$ cat src/rtl/reset_sequencer_if.sv
// Reset-sequencer bundle: soft reset request, per-stage ready handshake and
// the sequenced active-low stage resets. master = sequencer, slave = consumers.
interface reset_sequencer_if #(
  parameter int NUM_STAGES = 4
);
  logic                  soft_reset_in;
  logic [NUM_STAGES-1:0] stage_ready_in;
  logic [NUM_STAGES-1:0] n_stage_reset_out;
  logic                  all_released_out;
  logic                  fault_out;

  modport master (
    input  soft_reset_in,
    input  stage_ready_in,
    output n_stage_reset_out,
    output all_released_out,
    output fault_out
  );

  modport slave (
    output soft_reset_in,
    output stage_ready_in,
    input  n_stage_reset_out,
    input  all_released_out,
    input  fault_out
  );
endinterface

$ cat src/rtl/reset_sequencer.sv
// Releases NUM_STAGES active-low reset domains in order, gated by a hold time,
// a minimum gap and each stage's ready bit. Define RESET_SEQUENCER_TIMEOUT_EN for the ready-timeout fault.
module reset_sequencer #(
  parameter int NUM_STAGES     = 4,
  parameter int HOLD_CYCLES    = 16,
  parameter int GAP_CYCLES     = 8,
  parameter int TIMEOUT_CYCLES = 255,
  parameter int CNT_WIDTH      = 8
) (
  input  logic               clock_in,
  input  logic               reset_in,
  reset_sequencer_if.master  seq_if
);

  localparam int CNT_MAX_VAL = (1 << CNT_WIDTH) - 1;
  localparam logic [NUM_STAGES-1:0] FIRST_STAGE = NUM_STAGES'(1);
  localparam logic [CNT_WIDTH-1:0]  HOLD_LAST   = CNT_WIDTH'(HOLD_CYCLES - 1);
  localparam logic [CNT_WIDTH-1:0]  GAP_LAST    = CNT_WIDTH'(GAP_CYCLES - 1);

  if ((HOLD_CYCLES > CNT_MAX_VAL) || (GAP_CYCLES > CNT_MAX_VAL) ||
      (TIMEOUT_CYCLES > CNT_MAX_VAL)) begin : g_bad_cnt_width
    $error("reset_sequencer: CNT_WIDTH too small for the cycle parameters");
  end

`ifdef RESET_SEQUENCER_TIMEOUT_EN
  localparam logic [CNT_WIDTH-1:0] TIMEOUT_LAST = CNT_WIDTH'(TIMEOUT_CYCLES - 1);

  if (TIMEOUT_CYCLES <= GAP_CYCLES) begin : g_bad_timeout
    $error("reset_sequencer: TIMEOUT_CYCLES must exceed GAP_CYCLES");
  end

  typedef enum logic [1:0] {S_HOLD, S_WAIT, S_DONE, S_FAULT} state_t;
`else
  typedef enum logic [1:0] {S_HOLD, S_WAIT, S_DONE} state_t;
`endif

  state_t                  state, state_nxt;
  logic [CNT_WIDTH-1:0]    cnt, cnt_nxt, cnt_sat;
  logic [NUM_STAGES-1:0]   n_rst, n_rst_nxt;
  logic                    all_rel, all_nxt;
  logic                    ready_cur;

  // Released bits always form a contiguous prefix, so the most recently
  // released stage is the top bit of that thermometer code.
  assign ready_cur = |(seq_if.stage_ready_in & (n_rst ^ (n_rst >> 1)));
  assign cnt_sat   = (cnt == {CNT_WIDTH{1'b1}}) ? cnt : cnt + 1'b1;

`ifdef RESET_SEQUENCER_TIMEOUT_EN
  logic fault, fault_nxt;
`endif

  always_ff @(posedge clock_in) begin
    if (reset_in) begin
      state   <= S_HOLD;
      cnt     <= '0;
      n_rst   <= '0;
      all_rel <= 1'b0;
`ifdef RESET_SEQUENCER_TIMEOUT_EN
      fault   <= 1'b0;
`endif
    end else begin
      state   <= state_nxt;
      cnt     <= cnt_nxt;
      n_rst   <= n_rst_nxt;
      all_rel <= all_nxt;
`ifdef RESET_SEQUENCER_TIMEOUT_EN
      fault   <= fault_nxt;
`endif
    end
  end

  always_comb begin
    state_nxt = state;
    cnt_nxt   = cnt;
    n_rst_nxt = n_rst;
    all_nxt   = all_rel;
`ifdef RESET_SEQUENCER_TIMEOUT_EN
    fault_nxt = fault;
`endif
    if (seq_if.soft_reset_in) begin
      state_nxt = S_HOLD;
      cnt_nxt   = '0;
      n_rst_nxt = '0;
      all_nxt   = 1'b0;
`ifdef RESET_SEQUENCER_TIMEOUT_EN
      fault_nxt = 1'b0;
`endif
    end else begin
      case (state)
        S_HOLD: begin
          if (cnt == HOLD_LAST) begin
            n_rst_nxt = FIRST_STAGE;
            cnt_nxt   = '0;
            state_nxt = S_WAIT;
          end else begin
            cnt_nxt = cnt + 1'b1;
          end
        end
        S_WAIT: begin
          cnt_nxt = cnt_sat;
          if ((cnt >= GAP_LAST) && ready_cur) begin
            if (n_rst[NUM_STAGES-1]) begin
              all_nxt   = 1'b1;
              state_nxt = S_DONE;
            end else begin
              n_rst_nxt = (n_rst << 1) | FIRST_STAGE;
              cnt_nxt   = '0;
            end
          end
`ifdef RESET_SEQUENCER_TIMEOUT_EN
          else if (cnt >= TIMEOUT_LAST) begin
            fault_nxt = 1'b1;
            state_nxt = S_FAULT;
          end
`endif
        end
        default: begin
          state_nxt = state;
        end
      endcase
    end
  end

  assign seq_if.n_stage_reset_out = n_rst;
  assign seq_if.all_released_out  = all_rel;
`ifdef RESET_SEQUENCER_TIMEOUT_EN
  assign seq_if.fault_out = fault;
`else
  assign seq_if.fault_out = 1'b0;
`endif

endmodule
$ cat src/flat_wrapper.sv
// flat-port wrapper written by rule: the top's interface ports become plain ports
module reset_sequencer_flat 
#(
  parameter int NUM_STAGES     = 4,
  parameter int HOLD_CYCLES    = 16,
  parameter int GAP_CYCLES     = 8,
  parameter int TIMEOUT_CYCLES = 255,
  parameter int CNT_WIDTH      = 8
)
  (clock_in, reset_in, seq_if_soft_reset_in, seq_if_stage_ready_in, seq_if_n_stage_reset_out, seq_if_all_released_out, seq_if_fault_out);
  reset_sequencer_if #(.NUM_STAGES(NUM_STAGES)) seq_if_i ();
  input  logic clock_in;
  input  logic reset_in;
  input wire logic [$bits(seq_if_i.soft_reset_in)-1:0] seq_if_soft_reset_in;
  input wire logic [$bits(seq_if_i.stage_ready_in)-1:0] seq_if_stage_ready_in;
  output wire logic [$bits(seq_if_i.n_stage_reset_out)-1:0] seq_if_n_stage_reset_out;
  output wire logic [$bits(seq_if_i.all_released_out)-1:0] seq_if_all_released_out;
  output wire logic [$bits(seq_if_i.fault_out)-1:0] seq_if_fault_out;
  assign seq_if_i.soft_reset_in = seq_if_soft_reset_in;
  assign seq_if_i.stage_ready_in = seq_if_stage_ready_in;
  assign seq_if_n_stage_reset_out = seq_if_i.n_stage_reset_out;
  assign seq_if_all_released_out = seq_if_i.all_released_out;
  assign seq_if_fault_out = seq_if_i.fault_out;
  reset_sequencer #(.NUM_STAGES(NUM_STAGES), .HOLD_CYCLES(HOLD_CYCLES), .GAP_CYCLES(GAP_CYCLES), .TIMEOUT_CYCLES(TIMEOUT_CYCLES), .CNT_WIDTH(CNT_WIDTH)) u_core (.clock_in(clock_in), .reset_in(reset_in), .seq_if(seq_if_i));
endmodule
$ cat config.mk
export PLATFORM = ihp-sg13g2
export DESIGN_NAME = reset_sequencer_flat
export DESIGN_NICKNAME = d
export VERILOG_FILES = /design/src/rtl/reset_sequencer_if.sv /design/src/rtl/reset_sequencer.sv /design/src/flat_wrapper.sv
export SDC_FILE = /design/constraint.sdc
export NUM_CORES = 1
export LEC_CHECK = 0
export ABC_AREA = 1
export BUFFER_PORTS_ARGS = -buffer_cell sg13g2_buf_2
export CORE_AREA = 24 24 89 92
export DETAILED_ROUTE_END_ITERATION = 6
export DIE_AREA = 0 0 113 116
export HOLD_SLACK_MARGIN = 0.02
export MAX_ROUTING_LAYER = Metal4
export SLEW_MARGIN = 25
export SYNTH_ARGS = -nofsm -noshare
export SYNTH_HDL_FRONTEND = slang
export SYNTH_SLANG_ARGS = --single-unit
$ cat constraint.sdc
create_clock -name clock_in -period 3.27 [get_ports clock_in]
set_clock_uncertainty 0.1 [all_clocks]
set_input_delay 0.1635 -clock clock_in [delete_from_list [all_inputs] [get_ports clock_in]]
set_output_delay 0.1635 -clock clock_in [all_outputs]
set_load 0.02 [all_outputs]
=== Yosys cells after proc, flatten, opt, wreduce, memory -nomap -nowiden ===
Cells that the tools add are included.

* Add/sub/neg operators: 1
* Order comparisons: 1
* Eq/ne operators: 7
* Mux-type cells: 13
* Bitwise gates (word level): 2
* Reduce and logical (&&, ||, !) cells: 9

{| class="wikitable"
|+ Operators with widths
! operator !! number
|-
| 8-bit 2-to-1 mux || 4
|-
| 8-bit one-hot mux with 2 select lines || 1
|-
| 4-bit 2-to-1 mux || 3
|-
| 8-bit by 1-bit adder with 8-bit output (second input constant) || 1
|-
| 8-bit by 4-bit equality test with 1-bit output (second input constant) || 1
|-
| 8-bit equality test (second input constant) || 1
|-
| 8-bit by 3-bit >= comparator with 1-bit output (second input constant) || 1
|-
| 4-bit one-hot mux with 2 select lines || 1
|-
| 4-bit AND reduction || 2
|-
| 2-bit 2-to-1 mux || 3
|-
| 2-bit by 1-bit != test with 1-bit output (second input constant) || 3
|-
| 3-bit AND reduction || 2
|-
| 4-bit bitwise AND || 1
|-
| 2-bit one-hot mux with 2 select lines || 1
|-
| 4-bit OR reduction || 1
|-
| 4-bit by 3-bit XOR with 4-bit output || 1
|-
| 2-bit by 1-bit equality test with 1-bit output (second input constant) || 1
|-
| 2-bit logical NOT || 1
|-
| 2-bit != test (second input constant) || 1
|-
| 2-bit nonzero test || 1
|-
| 2-bit OR reduction || 1
|-
| 1-bit logical AND || 1
|}

* Register bits: 15
* Output and inout bits: 6
* Logic and storage cells: 38

=== Logic depth before layout (Yosys ltp) ===
Gate-level depths: netlist (run 1).

* Depth after elaboration: 6
* Depth in mapped cells: 10
* Mapped depth without buffers: 10

=== Worst setup path before layout (run 1) ===
OpenSTA, ideal clock, no wires.

* Path type: flip-flop to flip-flop
* Start point: reg u_core.n_rst[1], in the netlist u_core.seq_if.n_stage_reset_out[1]
* End point: reg u_core.cnt[7]
* Setup time: 124 ps
* Data arrival time: 942 ps
* Required time: 3046 ps
* Setup slack: 2104 ps
* Stages on the path, launching flop included: 10
* Period minus slack after synthesis: 1166 ps
* Cell sequence: dfrbpq_1 -> xnor2_1 -> nor2b_1 -> nor2_1 -> nand2_1 -> nand3_1 -> inv_2 -> nor2_2 -> nand2_1 -> a21oi_1

* Word-level cells in the longest chain between the ends: 6

{| class="wikitable"
|+ RTL lines
! element !! RTL line !! text
|-
| start: declaration || reset_sequencer.sv:39 || <nowiki>logic [NUM_STAGES-1:0] n_rst, n_rst_nxt;</nowiki>
|-
| start signal: assignment || reset_sequencer.sv:64 || <nowiki>n_rst <= n_rst_nxt;</nowiki>
|-
| 4-bit by 3-bit XOR with 4-bit output || reset_sequencer.sv:45 || <nowiki>assign ready_cur = |(seq_if.stage_ready_in & (n_rst ^ (n_rst >> 1)));</nowiki>
|-
| 4-bit bitwise AND || reset_sequencer.sv:45 ||
|-
| 4-bit OR reduction || reset_sequencer.sv:45 ||
|-
| 1-bit logical AND || reset_sequencer.sv:101 || <nowiki>if ((cnt >= GAP_LAST) && ready_cur) begin</nowiki>
|-
| 8-bit 2-to-1 mux || reset_sequencer.sv:101 ||
|-
| 8-bit one-hot mux with 2 select lines || reset_sequencer.sv:89 || <nowiki>case (state)</nowiki>
|-
| end signal: assignment || reset_sequencer.sv:63 || <nowiki>cnt <= cnt_nxt;</nowiki>
|-
| end: declaration || reset_sequencer.sv:38 || <nowiki>logic [CNT_WIDTH-1:0] cnt, cnt_nxt, cnt_sat;</nowiki>
|}

No other way between the ends.
A chain may end at the register's enable or synchronous reset.

=== Worst setup path in the final report (run 1) ===
* Start point: reg u_core.cnt[0]
* End point: reg u_core.cnt[6]

* Word-level cells in the longest chain between the ends: 5

{| class="wikitable"
|+ RTL lines
! element !! RTL line !! text
|-
| 8-bit by 1-bit adder with 8-bit output / 8-bit equality test (equally long branches) || reset_sequencer.sv:46, reset_sequencer.sv:96 ||
|-
| 8-bit 2-to-1 mux || reset_sequencer.sv:46 || <nowiki>assign cnt_sat = (cnt == {CNT_WIDTH{1'b1}}) ? cnt : cnt + 1'b1;</nowiki>
|-
| 8-bit 2-to-1 mux || reset_sequencer.sv:102 || <nowiki>if (n_rst[NUM_STAGES-1]) begin</nowiki>
|-
| 8-bit 2-to-1 mux || reset_sequencer.sv:101 ||
|-
| 8-bit one-hot mux with 2 select lines (*) || reset_sequencer.sv:89 ||
|}

Every way passes the cells marked *; elsewhere a longest branch is shown, timed or not.

==> results.py, run 1 <==
metrics = {
    "routing": {
        "routedWlPerCell_um": 17.24,
        "route.metal3.wl_um": 1210,
        "vias": 802,
        "wl_metal2_um": 1474,
        "ant_nets": 0,
        "wl_um": 2724,
        "route.metal4.wl_um": 39,
        "dr.pass1.iters": 4,
        "drc": 0,
        "drtIter0Drc": 45,
        "via_per_inst": 5.076,
    },
    "floorplanning": {
        "taps": 0,
        "start_util_pct": 41.09,
        "die_w_um": 113,
        "die_y_um": 116,
        "core-area_um2": 4164,
        "num_io_pins": 13,
        "die_area_um2": 13110,
        "rows": 17,
    },
    "final_layout": {
        "drive_gt1_share_pct": 21.52,
        "num_antenna_cells": 0,
        "regArea_um2": 734.8,
        "fin_util_pct": 46.80,
        "syn_to_final_growth_pct": 13.89,
        "fillers": 273,
        "nets": 166,
        "multiInputGateArea_um2": 847.3,
    },
    "sta": {
        "finalCriticalPeriod_ns": 1.334,
        "drv_fanout": 0,
        "period_share_pct": 40.81,
        "slew_violations": 0,
        "worst_pin_slew_ns": 0.2068,
        "slew_headroom_pct": 91.75,
        "rsz0062_at_grt": "no",
        "setup_tns_ns": 0,
        "setup_viol": 0,
        "fmax_mhz": 749.4,
        "finalHoldViolCount": 0,
        "whs_ns": 0.07498,
    },
    "run_status": {
        "outcome": "complete, no violations",
    },
    "setup_path": {
        "critPathMaxFanout": 6,
        "crit_path_end_kind": "flip-flop",
        "cp-start-kind": "flip-flop",
        "critical_path_class": "flip-flop to flip-flop",
        "worstReg2RegEnd": "u_core.cnt[6]$_SDFFE_PP0P_",
        "arrival_ns": 1.30,
        "rrSetupSlack_ns": 1.94,
        "r2r_cells": 8,
        "required_ns": 3.23,
        "timing.rr.start": "u_core.cnt[0]$_SDFFE_PP0P_",
    },
    "yosys": {
        "synth_area_um2": 1711,
        "yosys_warnings": 1,
        "muxShareOfSynthArea_pct": 0,
        "synth_compound_area_share_pct": 11.45,
        "avgSynthCellArea_um2": 13.37,
        "synth_most_common_cell": "nand2_1",
        "synth.area.top_cells": "dfrbpq_1 (43%), nand2_1 (14%), nor2_1 (5.5%), a21oi_2 (5.1%), a21oi_1 (4.8%)",
        "yosys_register_bits": 15,
        "netlist_instances": 128,
        "synth_top_area_share_pct": 42.95,
        "yosysSeqAreaShare_pct": 42.95,
        "synthSimpleGateAreaFrac_pct": 33.83,
        "synth_xor_area_share_pct": 4.242,
        "synth_comb_area_leader": "simple AND/OR/NAND/NOR gates",
        "dominantRegCellSynth": "dfrbpq_1",
        "synth_largest_area_cell": "dfrbpq_1",
        "synth.distinct_cells": 22,
        "synth_common_cells": "nand2_1 (33), dfrbpq_1 (15), inv_1 (13), nor2_1 (13), a21oi_1 (9)",
    },
    "cts": {
        "ctsLongestPathBuffers": 2,
        "cts-hold-fix-buffers": 0,
        "cts_sinks": 15,
        "cts_setup_buffers": 0,
        "clkLatencyLatePin_ns": 0.19,
        "cts_tree": "done",
        "clock_tree.root_cell": "buf_2",
        "post_cts_resized": 0,
        "numCtsBuffers": 5,
        "htree_levels": 2,
        "cts.clk_slew.worst_paths_ns": 0.05,
    },
    "global_route": {
        "grt_pass1_wl_um": 4615,
        "grt_pass1_vias": 844,
        "antenna_found_initial": 0,
        "track_usage_pct": 4.482,
        "grt_start_max_net_pins": 9,
        "overflow": 0,
    },
    "worst_hold_path": {
        "hp-start": "reset_in",
        "whs_endpoint": "u_core.cnt[4]$_SDFFE_PP0P_",
        "hold_class": "primary input to flip-flop",
        "holdPathStages": 3,
    },
    "power_and_ir_drop": {
        "p_leak_nw": 141.4,
        "total_power_uw": 333.9,
        "powerDensity_nw_per_um2": 171.4,
        "irDropWorstVdd_mv": 0.7902,
    },
    "flow_run": {
        "max_cap_violations": 0,
    },
    "place": {
        "hpwl_um": 2185,
        "io_buffers": 11,
        "gp_congestion": 0.6321,
    },
}
==> how the worst max path moves through the flow <==
stage | startpoint | endpoint | slack [ns] | depth (start not counted)
global placement | u_core.cnt[0]$_SDFFE_PP0P_ | u_core.cnt[2]$_SDFFE_PP0P_ | 1.97 | 8
global route | u_core.cnt[0]$_SDFFE_PP0P_ | u_core.cnt[6]$_SDFFE_PP0P_ | 1.82 | 8
detailed placement | u_core.cnt[0]$_SDFFE_PP0P_ | u_core.cnt[6]$_SDFFE_PP0P_ | 1.95 | 8
finish | u_core.cnt[0]$_SDFFE_PP0P_ | u_core.cnt[6]$_SDFFE_PP0P_ | 1.94 | 8
floorplan | u_core.seq_if.n_stage_reset_out[1]$_SDFFE_PP0P_ | u_core.cnt[7]$_SDFFE_PP0P_ | 2.10 | 9
CTS | u_core.cnt[0]$_SDFFE_PP0P_ | u_core.cnt[6]$_SDFFE_PP0P_ | 1.93 | 8
==> cell usage in the layout (no fill, tap or decap), drive strengths merged <==
master and count:
tielo 1, dfrbpq 15, inv 16, xnor2 4, nand2b 1, a21oi 15
tiehi 15, nor2 16, o21ai 3, nand2 39, nor2b 5, xor2 1
nand3 4, nor3 3, buf 18, nand4 2
==> cells by family (layout without fill, tap and decap cells) <==
| group | count (synthesis) | after routing |
|---|---|---|
| compound gates | 18 | 18 |
| xor+xnor | 5 | 5 |
| buf+inv | 18 | 34 |
| flops | 15 | 15 |
| other cells | 2 | 16 |
| simple gates | 70 | 70 |
==> critical path: stages (launching register included) <==
cell and delay (ns):
dfrbpq_1 0.24, nand3_1 0.17, nor2_2 0.11, nand4_1 0.20, nor3_2 0.14, inv_2 0.08, nand2_1 0.06, nand2_2 0.05
a21oi_2 0.06
==> layer usage <==
layer,share of wire [%],GRT usage [%]
Metal5,0,-
Metal2,54,8.333
Metal3,44,4.983
Metal4,1.4,0
==> registers in the layout (all words and copies together) (netlist names) <==
register / cells
u_core.cnt: 8
u_core.seq_if.n_stage_reset_out: 4
u_core.state: 2
u_core.seq_if.all_released_out: 1
==> cell type report <==
cell class,instances,area share (%)
multi-input cells,93,43.48
flip-flops and latches,15,37.71
tie cells,16,5.959
repair buffers,13,5.866
inverters,15,4.376
clock buffers,5,2.328
clock inverters,1,0.2793
==> per-stage QoR <==
step / std cells / instance area [um2] / setup slack [ns]
global route: 158 / 1949 / 1.820
CTS: 158 / 1949 / 1.926
global placement: 152 / 1898 / 1.965
finish: 158 / 1949 / 1.936
floorplan: 142 / 1813 / 2.104
detailed placement: 152 / 1898 / 1.952
==> report_power, final <==
part	internal [mW]	switching, mW
Clock	0.0311	0.0428
Combinational	0.00431	0.00637
Sequential	0.248	0.000970
(Power assumes the default switching activity.)
==> run 2, diff against run 1 <==
--- a/config.mk
+++ b/config.mk
@@ -5,11 +5,11 @@
 export SDC_FILE = /design/constraint.sdc
 export NUM_CORES = 1
 export LEC_CHECK = 0
-export ABC_AREA = 1
+export ABC_AREA = 0
 export BUFFER_PORTS_ARGS = -buffer_cell sg13g2_buf_2
-export CORE_AREA = 24 24 89 92
+export CORE_AREA = 24 24 87 90
 export DETAILED_ROUTE_END_ITERATION = 6
-export DIE_AREA = 0 0 113 116
+export DIE_AREA = 0 0 111 114
 export HOLD_SLACK_MARGIN = 0.02
 export MAX_ROUTING_LAYER = Metal4
 export SLEW_MARGIN = 25
==> constraint.sdc (replaced) <==
create_clock -name clock_in -period 1.15 [get_ports clock_in]
set_clock_uncertainty 0.1 [all_clocks]
set_input_delay 0.0575 -clock clock_in [delete_from_list [all_inputs] [get_ports clock_in]]
set_output_delay 0.0575 -clock clock_in [all_outputs]
set_load 0.02 [all_outputs]
==> results.py, run 2 <==
metrics = {
    "run_status": {
        "outcome": "finished with violations",
        "violations": "setup timing",
    },
    "global_route": {
        "track_usage_pct": 5.342,
        "overflow": 0,
        "grt_pass1_vias": 883,
        "grt_start_max_net_pins": 8,
        "antenna_found_initial": 0,
        "grt_pass1_wl_um": 5234,
    },
    "floorplanning": {
        "die_area_um2": 12650,
        "die_y_um": 114,
        "die_w_um": 111,
        "start_util_pct": 41.56,
        "rows": 16,
        "core-area_um2": 3803,
        "num_io_pins": 13,
        "taps": 0,
    },
    "yosys": {
        "synth_largest_area_cell": "dfrbpq_1",
        "yosysSeqAreaShare_pct": 46.50,
        "synth_xor_area_share_pct": 0,
        "avgSynthCellArea_um2": 15.05,
        "yosys_register_bits": 15,
        "synth.distinct_cells": 28,
        "synth_compound_area_share_pct": 10.45,
        "yosys_warnings": 1,
        "dominantRegCellSynth": "dfrbpq_1",
        "synth_most_common_cell": "dfrbpq_1",
        "netlist_instances": 105,
        "muxShareOfSynthArea_pct": 3.444,
        "synth_area_um2": 1580,
        "synth_common_cells": "dfrbpq_1 (15), nor2_1 (11)",
        "synthSimpleGateAreaFrac_pct": 35.82,
        "synth_top_area_share_pct": 46.50,
        "synth.area.top_cells": "dfrbpq_1 (46%), nor2_1 (5.1%), a21oi_1 (4.0%), nand3_1 (4.0%), o21ai_1 (4.0%)",
        "synth_comb_area_leader": "simple AND/OR/NAND/NOR gates",
    },
    "routing": {
        "ant_nets": 0,
        "via_per_inst": 5.167,
        "wl_metal2_um": 1905,
        "route.metal4.wl_um": 72,
        "route.metal3.wl_um": 1371,
        "dr.pass1.iters": 4,
        "vias": 868,
        "routedWlPerCell_um": 19.93,
        "drtIter0Drc": 72,
        "drc": 0,
        "wl_um": 3349,
    },
    "sta": {
        "slew_headroom_pct": 89.35,
        "period_share_pct": 100.4,
        "whs_ns": 0.03931,
        "rsz0062_at_grt": "yes",
        "slew_violations": 0,
        "setup_viol": 1,
        "setup_ws_ns": -0.004185,
        "worst_pin_slew_ns": 0.2671,
        "setup_tns_ns": -0.004185,
        "finalCriticalPeriod_ns": 1.154,
        "drv_fanout": 0,
        "fmax_mhz": 866.4,
        "finalHoldViolCount": 0,
    },
    "final_layout": {
        "nets": 176,
        "top_register": "u_core.cnt",
        "num_antenna_cells": 0,
        "fillers": 232,
        "drive_gt1_share_pct": 23.21,
        "largest_reg_flops": 8,
        "syn_to_final_growth_pct": 37.54,
        "regArea_um2": 743.9,
        "mostFrequentLayoutCells": "buf_2 (23), buf_1 (23), tiehi (15)",
        "multiInputGateArea_um2": 847.3,
    },
    "setup_path": {
        "arrival_ns": 1.11,
        "required_ns": 1.11,
        "path_depth": 7,
        "cp-start-kind": "flip-flop",
        "critPathMaxFanout": 5,
        "crit_chain": "buf_2, nand2_1, nor2_1, nand4_1, buf_2, and3_1, mux2_1",
        "cpMaxStageDelayCell": "dfrbpq_2",
        "critical_path_class": "flip-flop to flip-flop",
        "max_stage_delay_ns": 0.20,
        "crit_path_end_kind": "flip-flop",
        "cpMostUsedCell": "buf_2",
        "r2r_cells": 7,
        "crit_family": "simple AND/OR/NAND/NOR gates",
        "path_buf_inv": 2,
    },
    "cts": {
        "ctsLongestPathBuffers": 2,
        "htree_levels": 2,
        "cts_sinks": 15,
        "cts.clk_slew.worst_paths_ns": 0.06,
        "clock_tree.root_cell": "buf_2",
        "clkLatencyLatePin_ns": 0.18,
        "numCtsBuffers": 5,
        "cts_tree": "done",
    },
    "power_and_ir_drop": {
        "p_leak_nw": 107.4,
        "irDropWorstVdd_mv": 3.125,
        "total_power_uw": 959.6,
        "powerDensity_nw_per_um2": 441.5,
    },
    "place": {
        "io_buffers": 11,
        "hpwl_um": 2532,
        "gp_congestion": 0.6536,
    },
    "worst_hold_path": {
        "holdPathStages": 4,
        "hold_class": "primary input to flip-flop",
    },
    "flow_run": {
        "max_cap_violations": 0,
    },
}
## run 2: changes by cell type after synthesis, sizes merged, moves of 4 or more
| cell | delta |
|---|---|
| a21oi | -8 |
| and2 | +4 |
| inv | -8 |
| nand2 | -33 |
| nand2b | +4 |
| nor2 | -4 |
| nor3 | +4 |
| o21ai | +4 |
| xnor2 | -4 |
## run 2: final cells by class
class                   instances  area share, %
clock buffers                   5          2.087
clock inverters                 1         0.2504
tie cells                      16          5.342
multi-input cells              80          38.98
repair buffers                 44          17.36
flip-flops and latches         15          34.22
inverters                       7          1.753
## run 2: through the flow
stage | instances | util [%] | area (um2) | setup WS [ns]
floorplan | 119 | - | 1682 | 0.004317
global placement | 157 | 52.34 | 1990 | -0.08179
detailed placement | 157 | 52.34 | 1990 | -0.08337
CTS | 166 | 55.82 | 2123 | -0.01459
global route | 168 | 57.16 | 2174 | -0.08758
finish | 168 | 57.16 | 2174 | -0.004185
## run 2: cell families (layout without fill, tap and decap cells)
| group | after synthesis | count (layout) |
|---|---|---|
| other | 2 | 16 |
| flip-flops | 15 | 15 |
| AO/OA/AOI/OAI | 17 | 17 |
| AND/OR/NAND/NOR | 60 | 60 |
| multiplexers | 3 | 3 |
| buffers and inverters | 8 | 57 |
## run 2: worst paths after layout
path / start / endpoint / slack (ns)
max: u_core.cnt[0]$_SDFFE_PP0P_ / u_core.seq_if.n_stage_reset_out[2]$_SDFFE_PP0P_ / -0.004
min: reset_in / u_core.seq_if.n_stage_reset_out[0]$_SDFFE_PP0P_ / 0.04
max reg2reg: u_core.cnt[0]$_SDFFE_PP0P_ / u_core.seq_if.n_stage_reset_out[2]$_SDFFE_PP0P_ / -0.004
min reg2reg: u_core.seq_if.all_released_out$_SDFFE_PP0P_ / u_core.seq_if.all_released_out$_SDFFE_PP0P_ / 0.20
## run 2: power by group
part           switching (mW)  internal [mW]  total [mW]
Sequential            0.00137          0.707       0.708
Combinational          0.0229         0.0168      0.0397
Clock                   0.123         0.0887       0.211
## run 2: worst min-delay path, delay by kind of cell
family	cells	cell delay, ns
simple gates	1	0.09
buf+inv	1	0.05
compound gates	2	0.09
## run 2: metal layers
metal | global-route usage (%) | up-vias | share of wire, %
Metal4 | 0 | 0 | 2.1
Metal3 | 6.024 | 17 | 41
Metal1 | - | 487 | -
Metal2 | 9.757 | 364 | 57
Metal5 | - | - | 0
## run 2: timing repair
item / CTS / global route
setup endpoints to repair: 10 / 15
pin swaps: 8 / 10
gates cloned: 0 / 0
gates resized for setup: 8 / 9
endpoints found under the hold margin: 2 / 0
hold buffers: 2 / 0
setup buffers: 1 / 2
==> run 3, diff against run 2 <==
--- a/config.mk
+++ b/config.mk
@@ -12,6 +12,7 @@
 export DIE_AREA = 0 0 111 114
 export HOLD_SLACK_MARGIN = 0.02
 export MAX_ROUTING_LAYER = Metal4
+export PLACE_DENSITY = 0.74
 export SLEW_MARGIN = 25
 export SYNTH_ARGS = -nofsm -noshare
 export SYNTH_HDL_FRONTEND = slang
==> results.py, run 3 (synthesized netlist as in run 2, its figures left out) <==
metrics = {
    "setup_path": {
        "timing.rr.start": "u_core.cnt[6]$_SDFFE_PP0P_",
        "endpoint": "u_core.cnt[6]$_SDFFE_PP0P_",
        "crit_chain": "or4_1, nor3_2, or3_1, o21ai_1, buf_4, nor3_2",
        "required_ns": 1.11,
        "max_stage_delay_ns": 0.24,
        "critPathMaxFanout": 6,
        "rrSetupSlack_ns": -0.02,
        "arrival_ns": 1.12,
        "worstReg2RegEnd": "u_core.cnt[6]$_SDFFE_PP0P_",
        "critPathLaunch": "u_core.cnt[6]$_SDFFE_PP0P_",
        "crit_path_end_kind": "flip-flop",
        "cpMaxStageDelayCell": "or4_1",
        "critical_path_class": "flip-flop to flip-flop",
        "cp-start-kind": "flip-flop",
        "r2r_cells": 6,
        "cpMostUsedCell": "nor3_2",
    },
    "routing": {
        "routedWlPerCell_um": 18.90,
        "via_per_inst": 5.144,
        "ant_nets": 0,
        "vias": 859,
        "dr.pass1.iters": 4,
        "drc": 0,
        "wl_um": 3156,
        "drtIter0Drc": 45,
    },
    "place": {
        "hpwl_um": 2438,
        "place_inst": 157,
        "placed_area_um2": 1987,
        "io_buffers": 11,
        "gp_congestion": 0.5532,
    },
    "cts": {
        "cts_tree": "done",
        "numCtsBuffers": 5,
        "cts.clk_slew.worst_paths_ns": 0.06,
        "cts_sinks": 15,
        "clkLatencyLatePin_ns": 0.19,
        "clock_tree.root_cell": "buf_2",
        "ctsLongestPathBuffers": 2,
        "htree_levels": 2,
    },
    "global_route": {
        "metal3_usage_pct": 5.229,
        "gr-usage-metal2_pct": 10.68,
        "track_usage_pct": 5.296,
        "antenna_found_initial": 0,
        "grtUsagemetal4_pct": 0,
        "grt_pass1_vias": 906,
        "overflow": 0,
        "grt_start_max_net_pins": 7,
        "grt_busiest_layer": "Metal2",
        "grt_pass1_wl_um": 5155,
    },
    "run_status": {
        "violations": "setup timing",
        "outcome": "finished with violations",
    },
    "sta": {
        "setup_ws_ns": -0.01694,
        "finalHoldViolCount": 0,
        "setup_tns_ns": -0.05675,
        "finalCriticalPeriod_ns": 1.167,
        "drv_fanout": 0,
        "period_share_pct": 101.5,
        "setup_viol": 6,
        "rsz0062_at_grt": "yes",
        "slew_violations": 0,
        "worst_pin_slew_ns": 0.2215,
        "fmax_mhz": 856.9,
        "slew_headroom_pct": 91.17,
    },
    "floorplanning": {
        "taps": 0,
        "rows": 16,
        "num_io_pins": 13,
        "die_y_um": 114,
        "start_util_pct": 41.56,
        "die_area_um2": 12650,
        "core-area_um2": 3803,
        "die_w_um": 111,
    },
    "flow_run": {
        "max_cap_violations": 0,
    },
    "power_and_ir_drop": {
        "p_leak_nw": 109.3,
        "powerDensity_nw_per_um2": 444.7,
        "total_power_uw": 953.6,
        "irDropWorstVdd_mv": 2.890,
    },
    "final_layout": {
        "drive_gt1_share_pct": 22.75,
        "layout_commonest_cell": "buf_1",
        "finalNonFillerCells": 167,
        "nets": 175,
        "largest_reg_flops": 8,
        "num_antenna_cells": 0,
        "mostFrequentLayoutCells": "buf_1 (25), buf_2 (21), tiehi (15)",
        "postLayoutCellArea_um2": 2145,
        "top_register": "u_core.cnt",
        "fin_util_pct": 56.39,
        "syn_to_final_growth_pct": 35.71,
    },
    "worst_hold_path": {
        "hp-start": "seq_if_soft_reset_in",
        "hold_class": "primary input to flip-flop",
        "holdPathStages": 3,
    },
}
run 3: changes by cell type in the layout (fill, tap and decap cells not counted), moves of 2 or more:
cell / change
buf_1: +2
buf_2: -2
nor2_1: -3
nor2_2: +3
nor4_1: +2
nor4_2: -2
run 3: how the worst min path moves through the flow:
stage / to / slack, ns
5_1_grt: u_core.seq_if.all_released_out$_SDFFE_PP0P_ / 0.03
4_1_cts: u_core.seq_if.all_released_out$_SDFFE_PP0P_ / 0.02
6_report: u_core.seq_if.all_released_out$_SDFFE_PP0P_ / 0.02
3_5_place_dp: u_core.seq_if.all_released_out$_SDFFE_PP0P_ / 0.19
3_3_place_gp: u_core.seq_if.all_released_out$_SDFFE_PP0P_ / 0.18
2_1_floorplan: u_core.seq_if.all_released_out$_SDFFE_PP0P_ / 0.11
run 3: repair_timing:
item / 4_1_cts / 5_1_grt
setup buffers: 3 / 1
pin swaps: 10 / 10
resized for setup: 10 / 8
cloned: 0 / 0
endpoints found under the hold margin: 1 / 0
endpoints found under the setup margin: 11 / 15
hold buffers: 1 / 0
run 3: worst max-delay path: cells and delay by family, from the launching register on:
| kind | cells | cell delay [ns] |
|---|---|---|
| flip-flops | 1 | 0.19 |
| AO/OA/AOI/OAI | 1 | 0.07 |
| buffers and inverters | 1 | 0.12 |
| AND/OR/NAND/NOR | 4 | 0.56 |
run 3: metal layers:
layer / vias up / routed length (um)
Metal5: - / 0
Metal4: 0 / 102
Metal3: 20 / 1149
Metal2: 350 / 1904
Metal1: 489 / -
run 3: cell type report:
type,instances,area [um2]
clock buffers,5,45.36
clock inverters,1,5.443
fillers,231,1658
inverters,7,38.10
multi-input cells,80,838.3
flip-flops and latches,15,743.9
tie cells,16,116.1
repair buffers,43,357.4
run 3: power by group:
part	switching (mW)	total [mW]	internal, mW
Clock	0.118	0.207	0.0885
Combinational	0.0228	0.0379	0.0151
Sequential	0.00145	0.709	0.707
run 3: stage by stage:
stage                     worst slack (ns)  hold WS, ns
final                             -0.01694      0.02140
after global routing               -0.1068      0.02679
after CTS                         -0.02248      0.02296
after detailed placement           -0.1032       0.1884
after global placement            -0.02210       0.1803
after floorplan                   0.004317       0.1054
